[config.mk]
export PLATFORM = asap7
export DESIGN_NAME = class_hvec_seq
export DESIGN_NICKNAME = d
export VERILOG_FILES = /design/src/rtl/hdc_cls_pkg.sv /design/src/rtl/class_hvec_gen.sv /design/src/rtl/class_hvec_seq.sv
export SDC_FILE = /design/constraint.sdc
export NUM_CORES = 1
export LEC_CHECK = 0
export BUFFER_PORTS_ARGS = -buffer_cell BUFx3_ASAP7_75t_R
export CAP_MARGIN = 20
export CORE_ASPECT_RATIO = 1.2
export CORE_MARGIN = 1
export CORE_UTILIZATION = 45
export CORNER = WC
export CTS_BUF_LIST = BUFx4_ASAP7_75t_R BUFx8_ASAP7_75t_R BUFx16f_ASAP7_75t_R
export DETAILED_ROUTE_END_ITERATION = 7
export MAX_ROUTING_LAYER = M5
export PLACE_DENSITY = 0.81
export SYNTH_ARGS = -nofsm -noshare
export SYNTH_HDL_FRONTEND = slang
export SYNTH_SLANG_ARGS = --single-unit
[constraint.sdc]
# times in ps, capacitances in fF
create_clock -name clk -period 435 [get_ports clk]
set_input_delay 21.75 -clock clk [delete_from_list [all_inputs] [get_ports clk]]
set_output_delay 21.75 -clock clk [all_outputs]
set_load 1 [all_outputs]
[src/rtl/hdc_cls_pkg.sv]
// rtl/hdc_cls_pkg.sv - shared FSM state type, class/frame constants and counter widths
package hdc_cls_pkg;

    typedef enum logic [1:0] {
        IDLE   = 2'd0,
        STREAM = 2'd1,
        DRAIN  = 2'd2
    } seq_state_t;

    localparam int N_CLASSES = 8;
    localparam int N_FRAMES  = 3;
    localparam int CLS_W     = (N_CLASSES > 1) ? $clog2(N_CLASSES) : 1;
    localparam int FRM_W     = (N_FRAMES > 1) ? $clog2(N_FRAMES) : 1;

endpackage

[src/rtl/class_hvec_gen.sv]
// rtl/class_hvec_gen.sv - combinational class-vector frame generator addressed by (class, frame)
module class_hvec_gen
    import hdc_cls_pkg::*;
#(
    parameter int W = 64
) (
    input  logic [CLS_W-1:0] cls,
    input  logic [FRM_W-1:0] frm,
    output logic [W-1:0]     data
);

    // Byte b of the frame is {class, frame, b}: every byte lane is distinct per beat.
    always_comb begin
        data = '0;
        for (int b = 0; b < W / 8; b++) begin
            data[b*8 +: 8] = 8'({cls, frm, 3'(b)});
        end
    end

endmodule

[src/rtl/class_hvec_seq.sv]
// rtl/class_hvec_seq.sv - class-vector frame streamer; optional CLASS_HVEC_SEQ_SINGLE_CLASS_EN adds single-class passes
module class_hvec_seq #(
    parameter int DI_PARALLEL_W_BITS = 64,
    parameter int N_CLASSES          = hdc_cls_pkg::N_CLASSES,
    parameter int N_FRAMES           = hdc_cls_pkg::N_FRAMES
) (
    input  logic                          clk,
    input  logic                          rst_n,
    input  logic                          start,
    input  logic                          abort,
    output logic                          busy,
    output logic                          done,
    output logic                          out_valid,
    input  logic                          out_ready,
    output logic [DI_PARALLEL_W_BITS-1:0] out_data,
    output logic [2:0]                    out_class,
    output logic [1:0]                    out_frame,
    output logic                          out_last
`ifdef CLASS_HVEC_SEQ_SINGLE_CLASS_EN
    ,
    input  logic [2:0]                    class_sel,
    input  logic                          single_mode
`endif
);
    import hdc_cls_pkg::*;

    localparam logic [CLS_W-1:0] CLS_MAX = CLS_W'(N_CLASSES - 1);
    localparam logic [FRM_W-1:0] FRM_MAX = FRM_W'(N_FRAMES - 1);

    seq_state_t                    state_q;
    seq_state_t                    state_d;
    logic [CLS_W-1:0]              cls_cnt;
    logic [FRM_W-1:0]              frm_cnt;
    logic                          single_q;
    logic                          cls_ok;
    logic                          start_single;
    logic [CLS_W-1:0]              start_cls;
    logic                          start_ok;
    logic                          load;
    logic                          beat_last;
    logic [DI_PARALLEL_W_BITS-1:0] gen_data;

`ifdef CLASS_HVEC_SEQ_SINGLE_CLASS_EN
    assign cls_ok       = int'(class_sel) < N_CLASSES;
    assign start_single = single_mode;
    assign start_cls    = single_mode ? CLS_W'(class_sel) : '0;
`else
    assign cls_ok       = 1'b1;
    assign start_single = 1'b0;
    assign start_cls    = '0;
`endif

    // done is high only in the cycle after a pass ends; a start there is refused.
    assign start_ok  = start && !abort && !done && cls_ok;
    assign load      = (state_q == STREAM) && (!out_valid || out_ready);
    assign beat_last = (frm_cnt == FRM_MAX) && (single_q || (cls_cnt == CLS_MAX));
    assign busy      = (state_q != IDLE);

    class_hvec_gen #(
        .W(DI_PARALLEL_W_BITS)
    ) u_gen (
        .cls (cls_cnt),
        .frm (frm_cnt),
        .data(gen_data)
    );

    always_ff @(posedge clk or negedge rst_n) begin
        if (!rst_n) begin
            state_q <= IDLE;
        end else begin
            state_q <= state_d;
        end
    end

    always_comb begin
        state_d = state_q;
        case (state_q)
            IDLE: begin
                if (start_ok) state_d = STREAM;
            end
            STREAM: begin
                if (abort) state_d = IDLE;
                else if (load && beat_last) state_d = DRAIN;
            end
            DRAIN: begin
                if (abort) state_d = IDLE;
                else if (out_ready) state_d = IDLE;
            end
            default: state_d = IDLE;
        endcase
    end

    always_ff @(posedge clk or negedge rst_n) begin
        if (!rst_n) begin
            cls_cnt   <= '0;
            frm_cnt   <= '0;
            single_q  <= 1'b0;
            done      <= 1'b0;
            out_valid <= 1'b0;
            out_data  <= '0;
            out_class <= '0;
            out_frame <= '0;
            out_last  <= 1'b0;
        end else begin
            done <= 1'b0;
            if (abort && (state_q != IDLE)) begin
                out_valid <= 1'b0;
            end else begin
                case (state_q)
                    IDLE: begin
                        if (start_ok) begin
                            cls_cnt  <= start_cls;
                            frm_cnt  <= '0;
                            single_q <= start_single;
                        end
                    end
                    STREAM: begin
                        if (load) begin
                            out_valid <= 1'b1;
                            out_data  <= gen_data;
                            out_class <= 3'(cls_cnt);
                            out_frame <= 2'(frm_cnt);
                            out_last  <= beat_last;
                            if (frm_cnt == FRM_MAX) begin
                                frm_cnt <= '0;
                                cls_cnt <= cls_cnt + 1'b1;
                            end else begin
                                frm_cnt <= frm_cnt + 1'b1;
                            end
                        end
                    end
                    DRAIN: begin
                        if (out_ready) begin
                            out_valid <= 1'b0;
                            done      <= 1'b1;
                        end
                    end
                    default: out_valid <= 1'b0;
                endcase
            end
        end
    end

endmodule
[asap7_excerpts/config.mk]
# Some lines of asap7/config.mk
# A value set with ?= is a default, which the design's own settings replace.
export DONT_USE_CELLS          = *x1p*_ASAP7* *xp*_ASAP7*
export DONT_USE_CELLS          += SDF* ICG*
export IO_PLACER_H             ?= M4
export IO_PLACER_V             ?= M5
export PLACE_DENSITY ?= 0.60
export MIN_ROUTING_LAYER       ?= M2
export MIN_CLK_ROUTING_LAYER   ?= M4
export MAX_ROUTING_LAYER       ?= M7
[asap7_excerpts/tech.lef]
# Some lines of asap7/lef/asap7_tech_1x_201209.lef
LAYER M1
  TYPE ROUTING ;
  DIRECTION VERTICAL ;
  PITCH 0.036 ;
  WIDTH 0.018 ;
END M1
LAYER M2
  TYPE ROUTING ;
  DIRECTION HORIZONTAL ;
  WIDTH 0.018 ;
  PITCH 0.045 0.036 ;
END M2
LAYER M3
  TYPE ROUTING ;
  DIRECTION VERTICAL ;
  PITCH 0.036 ;
  WIDTH 0.018 ;
END M3
LAYER M4
  TYPE ROUTING ;
  DIRECTION HORIZONTAL ;
  PITCH 0.048 ;
  WIDTH 0.024 ;
END M4
LAYER M5
  TYPE ROUTING ;
  DIRECTION VERTICAL ;
  PITCH 0.048 ;
  WIDTH 0.024 ;
END M5
LAYER M6
  TYPE ROUTING ;
  DIRECTION HORIZONTAL ;
  PITCH 0.064 ;
  WIDTH 0.032 ;
END M6
LAYER M7
  TYPE ROUTING ;
  DIRECTION VERTICAL ;
  PITCH 0.064 ;
  WIDTH 0.032 ;
  TYPE ROUTING ;
  DIRECTION VERTICAL ;
END M7
# Some lines of asap7/lef/asap7sc7p5t_28_R_1x_220121a.lef
SITE asap7sc7p5t
  CLASS CORE ;
  SIZE 0.054 BY 0.270 ;
END asap7sc7p5t
[asap7_excerpts/setRC.tcl]
# Some lines of asap7/setRC.tcl
# kohm/um and fF/um, for estimates until the routed wires are extracted.
set_layer_rc -layer M2 -resistance 4.62311E-02 -capacitance 1.84542E-01
set_layer_rc -layer M3 -resistance 3.63251E-02 -capacitance 1.53955E-01
set_layer_rc -layer M4 -resistance 2.03083E-02 -capacitance 1.89434E-01
set_layer_rc -layer M5 -resistance 1.93005E-02 -capacitance 1.71593E-01
set_layer_rc -layer M6 -resistance 1.18619E-02 -capacitance 1.76146E-01
set_layer_rc -layer M7 -resistance 1.25311E-02 -capacitance 1.47030E-01
set_wire_rc -signal -resistance 3.23151E-02 -capacitance 1.73323E-01
set_wire_rc -clock -resistance 5.13971E-02 -capacitance 1.44549E-01
[asap7_excerpts/cells.lib]
/* An excerpt, not the whole library; the values are those that the flow read. It holds, for a
   selection of cell families, the type with the most total area after synthesis of run 1. It also
   covers part of the worst setup path after synthesis of run 1. Delay tables are given for some
   arcs of that path. The other tables are samples, cut to their first index points. All files have
   the units and conditions of the first. Other cells, attributes and tables are omitted. */
/* asap7/lib/NLDM/asap7sc7p5t_INVBUF_RVT_SS_nldm_220122.lib.gz */
library (asap7sc7p5t_INVBUF_RVT_SS_nldm_211120) {
  delay_model : table_lookup;
  capacitive_load_unit (1,ff);
  leakage_power_unit : "1pW";
  time_unit : "1ps";
  voltage_unit : "1V";
  input_threshold_pct_fall : 50;
  input_threshold_pct_rise : 50;
  nom_temperature : 100;
  nom_voltage : 0.63;
  output_threshold_pct_fall : 50;
  output_threshold_pct_rise : 50;
  slew_lower_threshold_pct_fall : 10;
  slew_lower_threshold_pct_rise : 10;
  slew_upper_threshold_pct_fall : 90;
  slew_upper_threshold_pct_rise : 90;
  operating_conditions (PVT_0P63V_100C) {
    process : 1;
    temperature : 100;
    voltage : 0.63;
  }
  power_lut_template (power_template_7x7_x1) {
    variable_1 : input_transition_time;
    variable_2 : total_output_net_capacitance;
  }
  cell (BUFx2_ASAP7_75t_R) {
    area : 0.0729;
    leakage_power () {
      value : 1885.9;
    }
    pin (Y) {
      direction : output;
      function : "A";
      internal_power () {
        related_pin : "A";
        rise_power (power_template_7x7_x1) {
          index_1 ("5, 10, 20");
          index_2 ("1.44, 2.88, 5.76");
          values ( \
            "0.136934, 0.143171, 0.148052", \
            "0.135041, 0.141069, 0.146002", \
            "0.130876, 0.135984, 0.141192" \
          );
        }
      }
    }
    pin (A) {
      direction : input;
      capacitance : 0.5065;
    }
  }
}
/* asap7/lib/NLDM/asap7sc7p5t_OA_RVT_SS_nldm_211120.lib.gz */
library (asap7sc7p5t_OA_RVT_SS_nldm_211120) {
  lu_table_template (delay_template_7x7_x1) {
    variable_1 : input_net_transition;
    variable_2 : total_output_net_capacitance;
  }
  cell (OA21x2_ASAP7_75t_R) {
    area : 0.10206;
    leakage_power () {
      value : 2495.68;
    }
    pin (Y) {
      direction : output;
      function : "(A1 * B) + (A2 * B)";
      timing () {
        related_pin : "A2";
        timing_sense : positive_unate;
        timing_type : combinational;
        cell_fall (delay_template_7x7_x1) {
          index_1 ("5, 10, 20, 40, 80, 160, 320");
          index_2 ("1.44, 2.88, 5.76, 11.52, 23.04, 46.08, 92.16");
          values ( \
            "36.3542, 41.6425, 50.3107, 65.4492, 93.8916, 149.887, 261.491", \
            "37.5115, 42.8057, 51.4947, 66.6282, 95.089, 151.069, 262.691", \
            "40.2472, 45.5464, 54.2292, 69.3836, 97.8438, 153.856, 265.462", \
            "46.4492, 51.7218, 60.1648, 75.3019, 103.77, 159.76, 271.35", \
            "56.8295, 62.3002, 71.2346, 86.4536, 114.849, 170.728, 282.341", \
            "70.5312, 76.339, 85.5369, 101.148, 129.934, 185.633, 297.183", \
            "88.6394, 95.0506, 104.884, 120.912, 149.792, 206.081, 318.103" \
          );
        }
      }
    }
    pin (A1) {
      direction : input;
      capacitance : 0.513005;
    }
    pin (A2) {
      direction : input;
      capacitance : 0.542924;
    }
    pin (B) {
      direction : input;
      capacitance : 0.531608;
    }
  }
}
/* asap7/lib/NLDM/asap7sc7p5t_SEQ_RVT_SS_nldm_220123.lib */
library (asap7sc7p5t_SEQ_RVT_SS_nldm_220123) {
  lu_table_template (delay_template_7x7) {
    variable_1 : input_net_transition;
    variable_2 : total_output_net_capacitance;
  }
  power_lut_template (passive_power_template_7x1) {
    variable_1 : input_transition_time;
  }
  cell (DFFASRHQNx1_ASAP7_75t_R) {
    area : 0.37908;
    leakage_power () {
      value : 4004.39;
    }
    pin (QN) {
      direction : output;
      function : "IQN";
      timing () {
        related_pin : "CLK";
        timing_sense : non_unate;
        timing_type : rising_edge;
        cell_fall (delay_template_7x7) {
          index_1 ("5, 10, 20, 40, 80, 160, 320");
          index_2 ("0.72, 1.44, 2.88, 5.76, 11.52, 23.04, 46.08");
          values ( \
            "80.3453, 89.6984, 103.894, 124.444, 157.11, 215.258, 327.35", \
            "82.1774, 91.5516, 105.75, 126.286, 158.988, 217.08, 329.112", \
            "85.879, 95.2297, 109.433, 129.978, 162.66, 220.817, 332.963", \
            "92.7843, 102.134, 116.347, 136.878, 169.595, 227.733, 339.94", \
            "103.8, 113.186, 127.4, 147.952, 180.674, 238.76, 350.848", \
            "119.48, 128.851, 143.06, 163.615, 196.357, 254.443, 366.515", \
            "141.763, 151.05, 165.217, 185.76, 218.484, 276.574, 388.898" \
          );
        }
      }
    }
    pin (CLK) {
      direction : input;
      capacitance : 0.433982;
      internal_power () {
        when : "(!D * !RESETN * !SETN * !QN)";
        rise_power (passive_power_template_7x1) {
          index_1 ("5, 10, 20");
          values ( \
            "0.212268, 0.210696, 0.208206" \
          );
        }
      }
    }
    pin (D) {
      direction : input;
      capacitance : 0.527811;
    }
    pin (RESETN) {
      direction : input;
      capacitance : 0.704025;
    }
    pin (SETN) {
      direction : input;
      capacitance : 1.02641;
    }
    ff (IQN,IQNN) {
      clear : "!SETN";
      clocked_on : "CLK";
      next_state : "!D";
      preset : "!RESETN";
    }
  }
}
/* asap7/lib/NLDM/asap7sc7p5t_SIMPLE_RVT_SS_nldm_211120.lib.gz */
library (asap7sc7p5t_SIMPLE_RVT_SS_nldm_211120) {
  lu_table_template (delay_template_7x7_x1) {
    variable_1 : input_net_transition;
    variable_2 : total_output_net_capacitance;
  }
  cell (NAND2x1_ASAP7_75t_R) {
    area : 0.08748;
    leakage_power () {
      value : 1019.9;
    }
    pin (Y) {
      direction : output;
      function : "(!A) + (!B)";
    }
    pin (A) {
      direction : input;
      capacitance : 0.924899;
    }
    pin (B) {
      direction : input;
      capacitance : 0.924444;
    }
  }
  cell (OR5x2_ASAP7_75t_R) {
    area : 0.13122;
    pin (Y) {
      direction : output;
      function : "(A) + (B) + (C) + (D) + (E)";
      timing () {
        related_pin : "E";
        timing_sense : positive_unate;
        timing_type : combinational;
        cell_fall (delay_template_7x7_x1) {
          index_1 ("5, 10, 20, 40, 80, 160, 320");
          index_2 ("1.44, 2.88, 5.76, 11.52, 23.04, 46.08, 92.16");
          values ( \
            "86.5923, 94.7351, 107.345, 127.12, 159.994, 218.649, 331.224", \
            "87.8425, 95.9939, 108.587, 128.456, 161.22, 219.917, 332.49", \
            "89.7898, 97.9336, 110.562, 130.399, 163.196, 221.881, 334.446", \
            "92.9012, 101.055, 113.648, 133.509, 166.313, 224.969, 337.549", \
            "98.0147, 106.168, 118.725, 138.522, 171.342, 230.054, 342.645", \
            "105.283, 113.643, 126.446, 146.529, 179.438, 238.205, 350.76", \
            "113.953, 122.735, 136.151, 156.921, 190.673, 250.225, 363.102" \
          );
        }
      }
    }
    pin (A) {
      direction : input;
      capacitance : 0.482378;
    }
    pin (B) {
      direction : input;
      capacitance : 0.432073;
    }
    pin (C) {
      direction : input;
      capacitance : 0.430421;
    }
    pin (D) {
      direction : input;
      capacitance : 0.432765;
    }
    pin (E) {
      direction : input;
      capacitance : 0.470521;
    }
  }
}
# ---- Cells and area after synthesis of run 1, for the excerpt's cell types
# lib_cell n total_area_um2
set synth_cell_usage {}
lappend synth_cell_usage {DFFASRHQNx1 16 6.065}
lappend synth_cell_usage {BUFx2 63 4.593}
lappend synth_cell_usage {NAND2x1 11 0.962}
lappend synth_cell_usage {OA21x2 7 0.714}
lappend synth_cell_usage {OR5x2 1 0.131}
lappend synth_cell_usage {{other types (23)} 54 4.724}
lappend synth_cell_usage {total 152 17.190}

# ---- Worst setup path after synthesis of run 1, arc by arc
# OpenSTA, ideal clock, no wires.
dict set report synth_launch {
  path_type {flip-flop to flip-flop}
  launch_clock_arrival_ps 0.0
}
# lib_cell arc edge_in_out input_slew_ps fanout load_fF cell_delay_ps
set synth_path_arcs {}
lappend synth_path_arcs {DFFASRHQNx1 CLK->QN rise->fall 0.0 5 3.31 105.1}
lappend synth_path_arcs {OR2x2 A->Y fall->fall 64.2 3 1.47 49.1}
lappend synth_path_arcs {OR5x2 E->Y fall->fall 19.0 2 1.07 87.5}
lappend synth_path_arcs {OA21x2 A2->Y fall->fall 30.5 1 0.95 41.7}
lappend synth_path_arcs {NOR2x1 B->Y fall->rise 15.6 1 0.53 13.9}
dict set report synth_capture {
  t_arrival_ps 297.4
  required_ps 400.0
  path_slack_ps 102.7
}

==> flow_summary.json, run 1 <==
{
  "outcome": "complete, no violations",
  "holdWs_ps": 1.748,
  "syn_inst": 152,
  "r2r_start": "state_q[1]",
  "fin_skew_ps": 3.438,
  "cp-start-kind": "register",
  "routabilityCongestion": 0.5035,
  "routedLengthm2_um": 101,
  "synth_commonest_cells": "BUFx2 (63), DFFASRHQNx1 (16), INVx1 (14)",
  "p_seq_share_pct": 24.4,
  "avgSynthCellArea_um2": 0.1131,
  "fin_crit_sh_pct": 86.46,
  "p_sw_uw": 58.09,
  "drive_gt1_share_pct": 50.80,
  "required_ps": 481,
  "clock_latency_ps": 71,
  "core_area_um2": 36.39,
  "register_area_um2": 6.065,
  "cp.arrival_ps": 422,
  "synth.distinct_cells": 28,
  "path_max_fanout": 15,
  "p_total_uw": 170.0,
  "synth.area.top_cells": "DFFASRHQNx1 (35%), BUFx2 (27%), NAND2x1 (5.6%)",
  "worstSetupPathType": "register to register",
  "ir_drop_v": 0.004392,
  "place_hpwl_um": 273.4,
  "synthArstFlopShare_pct": 100.0,
  "p_sw_share_pct": 34.17,
  "finalWorstSetupSlack_ps": 58.89,
  "vias": 1197,
  "cp_cell_sequence": "AND4x2 > AND4x1 > OA21x2",
  "cts_resized": 0,
  "syn2layout_area_growth_pct": 24.00,
  "route.m3.wl_um": 148,
  "routed_wl_um": 322,
  "max_freq_ghz": 2.659,
  "setup_viol_count_final": 0,
  "cts_tree": "built",
  "place_ws_ps": 58.17,
  "grt_pass1_vias": 1114,
  "die_y_um": 8.770,
  "synthesis.area_um2": 17.19,
  "clock_sinks": 16,
  "num_io_pins": 78,
  "cts_root_buf": "BUFx4",
  "crit_path_end_kind": "register",
  "worst_slew_pin_slew_ps": 130.4,
  "fin_tns_setup_ps": 0,
  "power.leakage_nw": 236.4,
  "std_cell_rows": 24,
  "cts_made_buffers": 3,
  "die_w_um": 7.642,
  "p_int_uw": 111.7,
  "top_layer_used": "M5",
  "grt_use_total_pct": 7.524,
  "maxSlewHeadroom_pct": 59.25,
  "h-tree-depth": 1,
  "powerDensity_nw_per_um2": 7975,
  "grt_max_degree": 17,
  "fillerInstances": 224,
  "dieArea_um2": 67.02,
  "io_buffer_count": 65,
  "dr_wl_m4_um": 37,
  "diodes": 0,
  "final_hold_viol_count": 0,
  "grt_pass1_wl_um": 500,
  "ys_ff_latch": 16,
  "r2r_slack_ps": 59,
  "drtPass1Iterations": 3,
  "nNetsFinal": 193,
  "synth.largest_area_cell": "DFFASRHQNx1",
  "start_util_pct": 47.24,
  "finalCriticalPeriod_ps": 376.1,
  "yosysMostFrequentCell": "BUFx2",
  "power_frac_comb_pct": 60.1,
  "globalRouteOverflowTotal": 0,
  "timing.critical_path.slowest_cell_delay_ps": 140,
  "first_iter_violations": 22,
  "seq_area_frac_synth_pct": 35.28,
  "rsz0062_at_grt": "false",
  "synth_top_cell_area_share_pct": 35.28,
  "cts_max_path_buffers": 2,
  "post-route-drc-count": 0,
  "clk_pin_slew_worst_paths_ps": 30,
  "clkPwrFrac_pct": 15.5,
  "routedWlPerCell_um": 1.370,
  "min_path_type": "primary input to async pin",
  "slowest_stage": "DFFASRHQNx1",
  "multiInputGateArea_um2": 5.176,
  "ant_nets": 0,
  "maxCapViolations": 0,
  "startpoint": "state_q[1]",
  "synth_warnings": 1,
  "synth-main-ff-cell": "DFFASRHQNx1",
  "viasPerCell": 5.094,
  "maxSlewViolCount": 0
}
[repair_timing]
action | in CTS | in global routing
hold endpoints to repair | 19 | 0
setup endpoints to repair | 0 | 0
setup buffers | 0 | 0
hold buffers | 5 | 0
[registers in the layout, indices dropped and copies added (netlist names)]
signal     count
cls_cnt        3
out_data       3
frm_cnt        2
out_class      2
state_q        2
done           1
out_frame      1
out_last       1
out_valid      1
[stage by stage]
step | instance area (um^2) | util (%) | std cells
detailed placement | 20.47 | 56.25 | 226
finish | 21.32 | 58.57 | 235
CTS | 21.32 | 58.57 | 235
global placement | 20.47 | 56.25 | 226
global route | 21.32 | 58.57 | 235
floorplan | 18.33 | - | 178
[final cells by class]
class | count | area share, %
timing repair buffer | 72 | 29.07
sequential | 16 | 28.45
multi-input combinational | 51 | 24.28
tap | 48 | 6.566
tie | 28 | 5.746
inverter | 16 | 3.625
clock buffer | 4 | 2.257
[power groups by stage]
stage | logic (mW) | registers (mW) | clock network, mW
2_1_floorplan | 0.0752 | 0.0412 | 0
3_3_place_gp | 0.103 | 0.0419 | 0
3_5_place_dp | 0.103 | 0.0422 | 0
4_1_cts | 0.104 | 0.0415 | 0.0263
5_1_grt | 0.108 | 0.0417 | 0.0278
6_report | 0.102 | 0.0414 | 0.0264
[cell families after synthesis]
logic type             Yosys count  share of synthesized area [%]
AOI/OAI and AO/OA               18                          12.38
buffers and inverters           83                          34.10
other                            2                         0.5089
DFF                             16                          35.28
and+or+nand+nor                 33                          17.73
[path summary, 6_finish.rpt]
check / endpoint / cells past startpoint
worst max-delay path: cls_cnt[1] / 3
worst min-delay path: out_frame[0] / 3
worst max register to register: cls_cnt[1] / 3
worst min register to register: out_data[58] / 1
max in group asynchronous: state_q[0] / 3
min in group clk: done / 3
[worst max-delay path: cells and delay by family, from the launching register on]
kind             cells  cell delay (ps)
AND/OR/NAND/NOR      2              177
flip-flops           1              140
AO/OA/AOI/OAI        1               33
[metal layers]
| layer | track usage (%) | up-vias |
|---|---|---|
| M1 | - | 459 |
| M4 | 2.474 | 48 |
| M6 | - | 0 |
| M3 | 11.10 | 97 |
| M2 | 10.63 | 593 |
| M7 | - | - |
| M5 | 4.394 | 0 |
[layout by cell type, fill, tap and decap left out]
cell and count:
BUFx3 65, DFFASRHQNx1 16, TIEHIx1 16, INVx1 14, TIELOx1 12, NAND2x1 11
OA21x2 7, BUFx2 7, AND3x1 5, OR3x1 5, OAI21x1 4, AO21x1 3
BUFx4 3, NOR2x1 2, OA211x2 2, OR4x1 2, OR2x2 2, INVx4 1
AND2x2 1, INVx3 1, OR5x2 1, AND4x2 1, OR5x1 1, AND3x2 1
AO211x2 1, AND4x1 1, OA31x2 1, BUFx8 1
Note: power is estimated with default switching activity, not from simulation.
==> run 2, diff against run 1 <==
--- a/config.mk
+++ b/config.mk
@@ -7,14 +7,16 @@
 export LEC_CHECK = 0
 export BUFFER_PORTS_ARGS = -buffer_cell BUFx3_ASAP7_75t_R
 export CAP_MARGIN = 20
+export CELL_PAD_IN_SITES_DETAIL_PLACEMENT = 1
+export CELL_PAD_IN_SITES_GLOBAL_PLACEMENT = 2
 export CORE_ASPECT_RATIO = 1.2
 export CORE_MARGIN = 1
-export CORE_UTILIZATION = 45
+export CORE_UTILIZATION = 27
 export CORNER = WC
 export CTS_BUF_LIST = BUFx4_ASAP7_75t_R BUFx8_ASAP7_75t_R BUFx16f_ASAP7_75t_R
 export DETAILED_ROUTE_END_ITERATION = 7
 export MAX_ROUTING_LAYER = M5
-export PLACE_DENSITY = 0.81
+export PLACE_DENSITY_LB_ADDON = 0.1
 export SYNTH_ARGS = -nofsm -noshare
 export SYNTH_HDL_FRONTEND = slang
 export SYNTH_SLANG_ARGS = --single-unit
==> constraint.sdc (replaced) <==
# times in ps, capacitances in fF
create_clock -name clk -period 480 [get_ports clk]
set_input_delay 24 -clock clk [delete_from_list [all_inputs] [get_ports clk]]
set_output_delay 24 -clock clk [all_outputs]
set_load 1 [all_outputs]
==> flow_summary.json, run 2 (same netlist as run 1, synthesis figures left out) <==
{
  "outcome": "complete, no violations",
  "die_y_um": 10.74,
  "place_hpwl_um": 306.9,
  "holdWs_ps": 5.166,
  "final_hold_viol_count": 0,
  "finalCriticalPeriod_ps": 381.2,
  "ant_nets": 0,
  "dieArea_um2": 99.70,
  "multiInputGateArea_um2": 5.176,
  "syn2layout_area_growth_pct": 25.27,
  "finalWorstSetupSlack_ps": 98.78,
  "cts_max_path_buffers": 2,
  "cts_root_buf": "BUFx4",
  "die_w_um": 9.283,
  "cts_tree": "built",
  "grt_pass1_wl_um": 570,
  "routedLengthm2_um": 128,
  "globalRouteOverflowTotal": 0,
  "place_inst": 241,
  "start_util_pct": 27.50,
  "top_layer_used": "M5",
  "path_max_fanout": 15,
  "setup_viol_count_final": 0,
  "cp.arrival_ps": 425,
  "viasPerCell": 4.855,
  "clock_latency_ps": 71,
  "routed_wl_um": 369,
  "drtPass1Iterations": 3,
  "register_area_um2": 6.065,
  "num_io_pins": 78,
  "grt_max_degree": 17,
  "cts_resized": 0,
  "io_buffer_count": 65,
  "worstSetupPathType": "register to register",
  "maxSlewViolCount": 0,
  "final_common_cell": "BUFx3",
  "cts_made_buffers": 3,
  "ir_drop_v": 0.0008777,
  "grt_use_total_pct": 5.797,
  "place_ws_ps": 98.23,
  "max_freq_ghz": 2.623,
  "min_path_type": "primary input to register",
  "clk_pin_slew_worst_paths_ps": 29,
  "powerDensity_nw_per_um2": 6856,
  "worst_slew_pin_slew_ps": 132.8,
  "reg_top3": "cls_cnt x3, out_data x3",
  "vias": 1209,
  "dpl_cell_area_um2": 20.86,
  "required_ps": 523,
  "post-route-drc-count": 0,
  "h-tree-depth": 1,
  "drive_gt1_share_pct": 50.27,
  "nNetsFinal": 192,
  "std_cell_rows": 32,
  "fillerInstances": 426,
  "core_area_um2": 62.52,
  "diodes": 0,
  "crit_path_end_kind": "register",
  "rsz0062_at_grt": "false",
  "fin_cells": 249,
  "dr_wl_m4_um": 22,
  "fin_crit_sh_pct": 79.42,
  "power.leakage_nw": 232.0,
  "fin_util_pct": 34.45,
  "maxSlewHeadroom_pct": 58.51,
  "postCtsSetupRepairBufs": 0,
  "clock_sinks": 16,
  "first_iter_violations": 16,
  "p_total_uw": 147.6,
  "routedWlPerCell_um": 1.482,
  "maxCapViolations": 0,
  "design_area_um2": 21.53,
  "grt_pass1_vias": 1181,
  "fin_skew_ps": 3.339,
  "final_cell_mix": "BUFx3 (65), DFFASRHQNx1 (16), TIEHIx1 (16)",
  "routabilityCongestion": 0.5006,
  "cp-start-kind": "register",
  "fin_tns_setup_ps": 0,
  "route.m3.wl_um": 167
}
## run 2: cell types whose count changed in the layout (fill, tap and decap cells not counted)
cell	delta
BUFx2	-1
BUFx8	-1
## run 2: final timing paths
path                         startpoint            to  slack (ps)  depth (start not counted)
setup / recovery             state_q[1]    cls_cnt[1]          99                          3
hold / removal                out_ready          done           5                          3
setup reg to reg             state_q[1]    cls_cnt[1]          99                          3
hold reg to reg            out_data[58]  out_data[58]          81                          1
max in group asynchronous         rst_n  out_data[55]         444                          3
min in group asynchronous         rst_n          done           5                          3
## run 2: power breakdown
group	internal, mW	switching (mW)
combinational	0.0530	0.0381
sequential	0.0335	0.00505
clock	0.00882	0.00902
## run 2: final cells by class
cell class / instances / share of cell area [%]
repair buffers: 71 / 28.44
flip-flops and latches: 16 / 28.17
multi-input cells: 51 / 24.04
well taps: 64 / 8.666
tie cells: 28 / 5.687
inverters: 16 / 3.588
clock buffers: 3 / 1.422
## run 2: layer usage
| layer | GRT usage (%) | vias to the layer above |
|---|---|---|
| M4 | 1.548 | 56 |
| M7 | - | - |
| M6 | - | 0 |
| M3 | 8.544 | 95 |
| M2 | 8.419 | 602 |
| M5 | 3.490 | 0 |
| M1 | - | 456 |
## run 2: critical path, cell delays in order, from the launching register on
cell and delay [ps]:
DFFASRHQNx1 141, AND4x2 121, AND4x1 58, OA21x2 32
## run 2: what timing repair did
item / in CTS / in global routing
setup endpoints to repair: 0 / 0
hold buffers: 5 / 0
endpoints found under the hold margin: 18 / 0
==> run 3, diff against run 2 <==
--- a/config.mk
+++ b/config.mk
@@ -11,7 +11,7 @@
 export CELL_PAD_IN_SITES_GLOBAL_PLACEMENT = 2
 export CORE_ASPECT_RATIO = 1.2
 export CORE_MARGIN = 1
-export CORE_UTILIZATION = 27
+export CORE_UTILIZATION = 25
 export CORNER = WC
 export CTS_BUF_LIST = BUFx4_ASAP7_75t_R BUFx8_ASAP7_75t_R BUFx16f_ASAP7_75t_R
 export DETAILED_ROUTE_END_ITERATION = 7
==> constraint.sdc (replaced) <==
# times in ps, capacitances in fF
create_clock -name clk -period 370 [get_ports clk]
set_input_delay 18.5 -clock clk [delete_from_list [all_inputs] [get_ports clk]]
set_output_delay 18.5 -clock clk [all_outputs]
set_load 1 [all_outputs]
==> flow_summary.json, run 3 (same netlist as run 1, synthesis figures left out) <==
{
  "cts_made_buffers": 3,
  "fin_tns_setup_ps": 0,
  "cp.arrival_ps": 400,
  "vias": 1217,
  "required_ps": 414,
  "powerDensity_nw_per_um2": 8719,
  "max_freq_ghz": 2.808,
  "multiInputGateArea_um2": 5.176,
  "start_util_pct": 25.70,
  "rsz0062_at_grt": "false",
  "first_iter_violations": 28,
  "drive_gt1_share_pct": 52.58,
  "slowest_stage": "DFFASRHQNx1",
  "dieArea_um2": 106.1,
  "viasPerCell": 4.681,
  "routed_wl_um": 373,
  "cts_max_path_buffers": 2,
  "power.leakage_nw": 243.5,
  "path_max_fanout": 9,
  "syn2layout_area_growth_pct": 29.43,
  "final_common_cell": "BUFx3",
  "holdWs_ps": -0.6969,
  "num_io_pins": 78,
  "crit_path_end_kind": "register",
  "timing.critical_path.slowest_cell_delay_ps": 109,
  "cp-start-kind": "register",
  "p_total_uw": 194.0,
  "finalCriticalPeriod_ps": 356.1,
  "io_buffer_count": 65,
  "routabilityCongestion": 0.5033,
  "fin_util_pct": 33.27,
  "maxCapViolations": 0,
  "grt_pass1_vias": 1246,
  "h-tree-depth": 1,
  "outcome": "complete, but fails checks",
  "cts_tree": "built",
  "dpl_cell_area_um2": 21.51,
  "cp_top_family": "simple AND/OR/NAND/NOR gates",
  "violations": "hold timing",
  "post-route-drc-count": 0,
  "drtPass1Iterations": 2,
  "worstSetupPathType": "register to register",
  "cts_root_buf": "BUFx4",
  "die_y_um": 11.08,
  "place_ws_ps": 14.24,
  "nNetsFinal": 201,
  "std_cell_rows": 33,
  "path_buf_inv": 1,
  "core_area_um2": 66.88,
  "worst_slew_pin_slew_ps": 119.9,
  "cp_cell_sequence": "OR2x2 > AND4x2 > BUFx2 > OA21x2",
  "cts_resized": 0,
  "setup_viol_count_final": 0,
  "routedWlPerCell_um": 1.435,
  "fin_skew_ps": 3.067,
  "maxSlewHeadroom_pct": 62.52,
  "design_area_um2": 22.25,
  "finalWorstSetupSlack_ps": 13.86,
  "globalRouteOverflowTotal": 0,
  "postCtsSetupRepairBufs": 0,
  "ir_drop_v": 0.001178,
  "fin_crit_sh_pct": 96.25,
  "grt_use_total_pct": 5.590,
  "clock_latency_ps": 71,
  "clock_sinks": 16,
  "clk_pin_slew_worst_paths_ps": 29,
  "min_path_type": "primary input to async pin",
  "grt_max_degree": 17,
  "maxSlewViolCount": 0,
  "final_hold_viol_count": 7,
  "place_inst": 251,
  "place_hpwl_um": 316.2,
  "die_w_um": 9.569,
  "ant_nets": 0,
  "diodes": 0,
  "fin_cells": 260,
  "grt_pass1_wl_um": 581,
  "cts_hold_buf": 6,
  "reg_top3": "cls_cnt x3, out_data x3",
  "register_area_um2": 6.065,
  "fillerInstances": 420,
  "final_cell_mix": "BUFx3 (65), DFFASRHQNx1 (16), TIEHIx1 (16)"
}
-- run 3: changes by cell type in the layout (fill, tap and decap cells not counted), sizes merged --
cell  delta
BUF      +9
-- run 3: path summary, 6_finish.rpt --
check / from / endpoint / slack [ps] / cells past startpoint
hold / removal: rst_n / frm_cnt[1] / -0.7 / 3
min in group clk: abort / state_q[1] / 6 / 4
hold reg to reg: out_data[58] / out_data[58] / 81 / 1
max in group asynchronous: rst_n / out_class[0] / 342 / 3
setup / recovery: out_valid / out_class[0] / 14 / 4
setup reg to reg: out_valid / out_class[0] / 14 / 4
-- run 3: metal layers --
layer	up-vias	GRT usage, %	wire length, um
M1	474	-	-
M2	605	7.936	134
M3	89	8.314	174
M4	49	1.661	29
M5	0	3.203	34
M6	0	-	0
M7	-	-	0
-- run 3: final cells by class --
type	count	share of cell area, %
Timing Repair Buffer	80	30.47
Sequential cell	16	27.26
Multi-Input combinational cell	51	23.26
Tap cell	66	8.650
Tie cell	28	5.505
Inverter	16	3.473
Clock buffer	3	1.376
-- run 3: where the power goes --
group / total (mW) / switching, mW / internal [mW]
sequential: 0.0482 / 0.00474 / 0.0434
clock: 0.0236 / 0.0121 / 0.0115
combinational: 0.122 / 0.0512 / 0.0708
total: 0.194 / 0.0681 / 0.126
-- run 3: worst min-delay path: stages --
cell and delay [ps]:
BUFx2 19, BUFx3 21, BUFx2 61
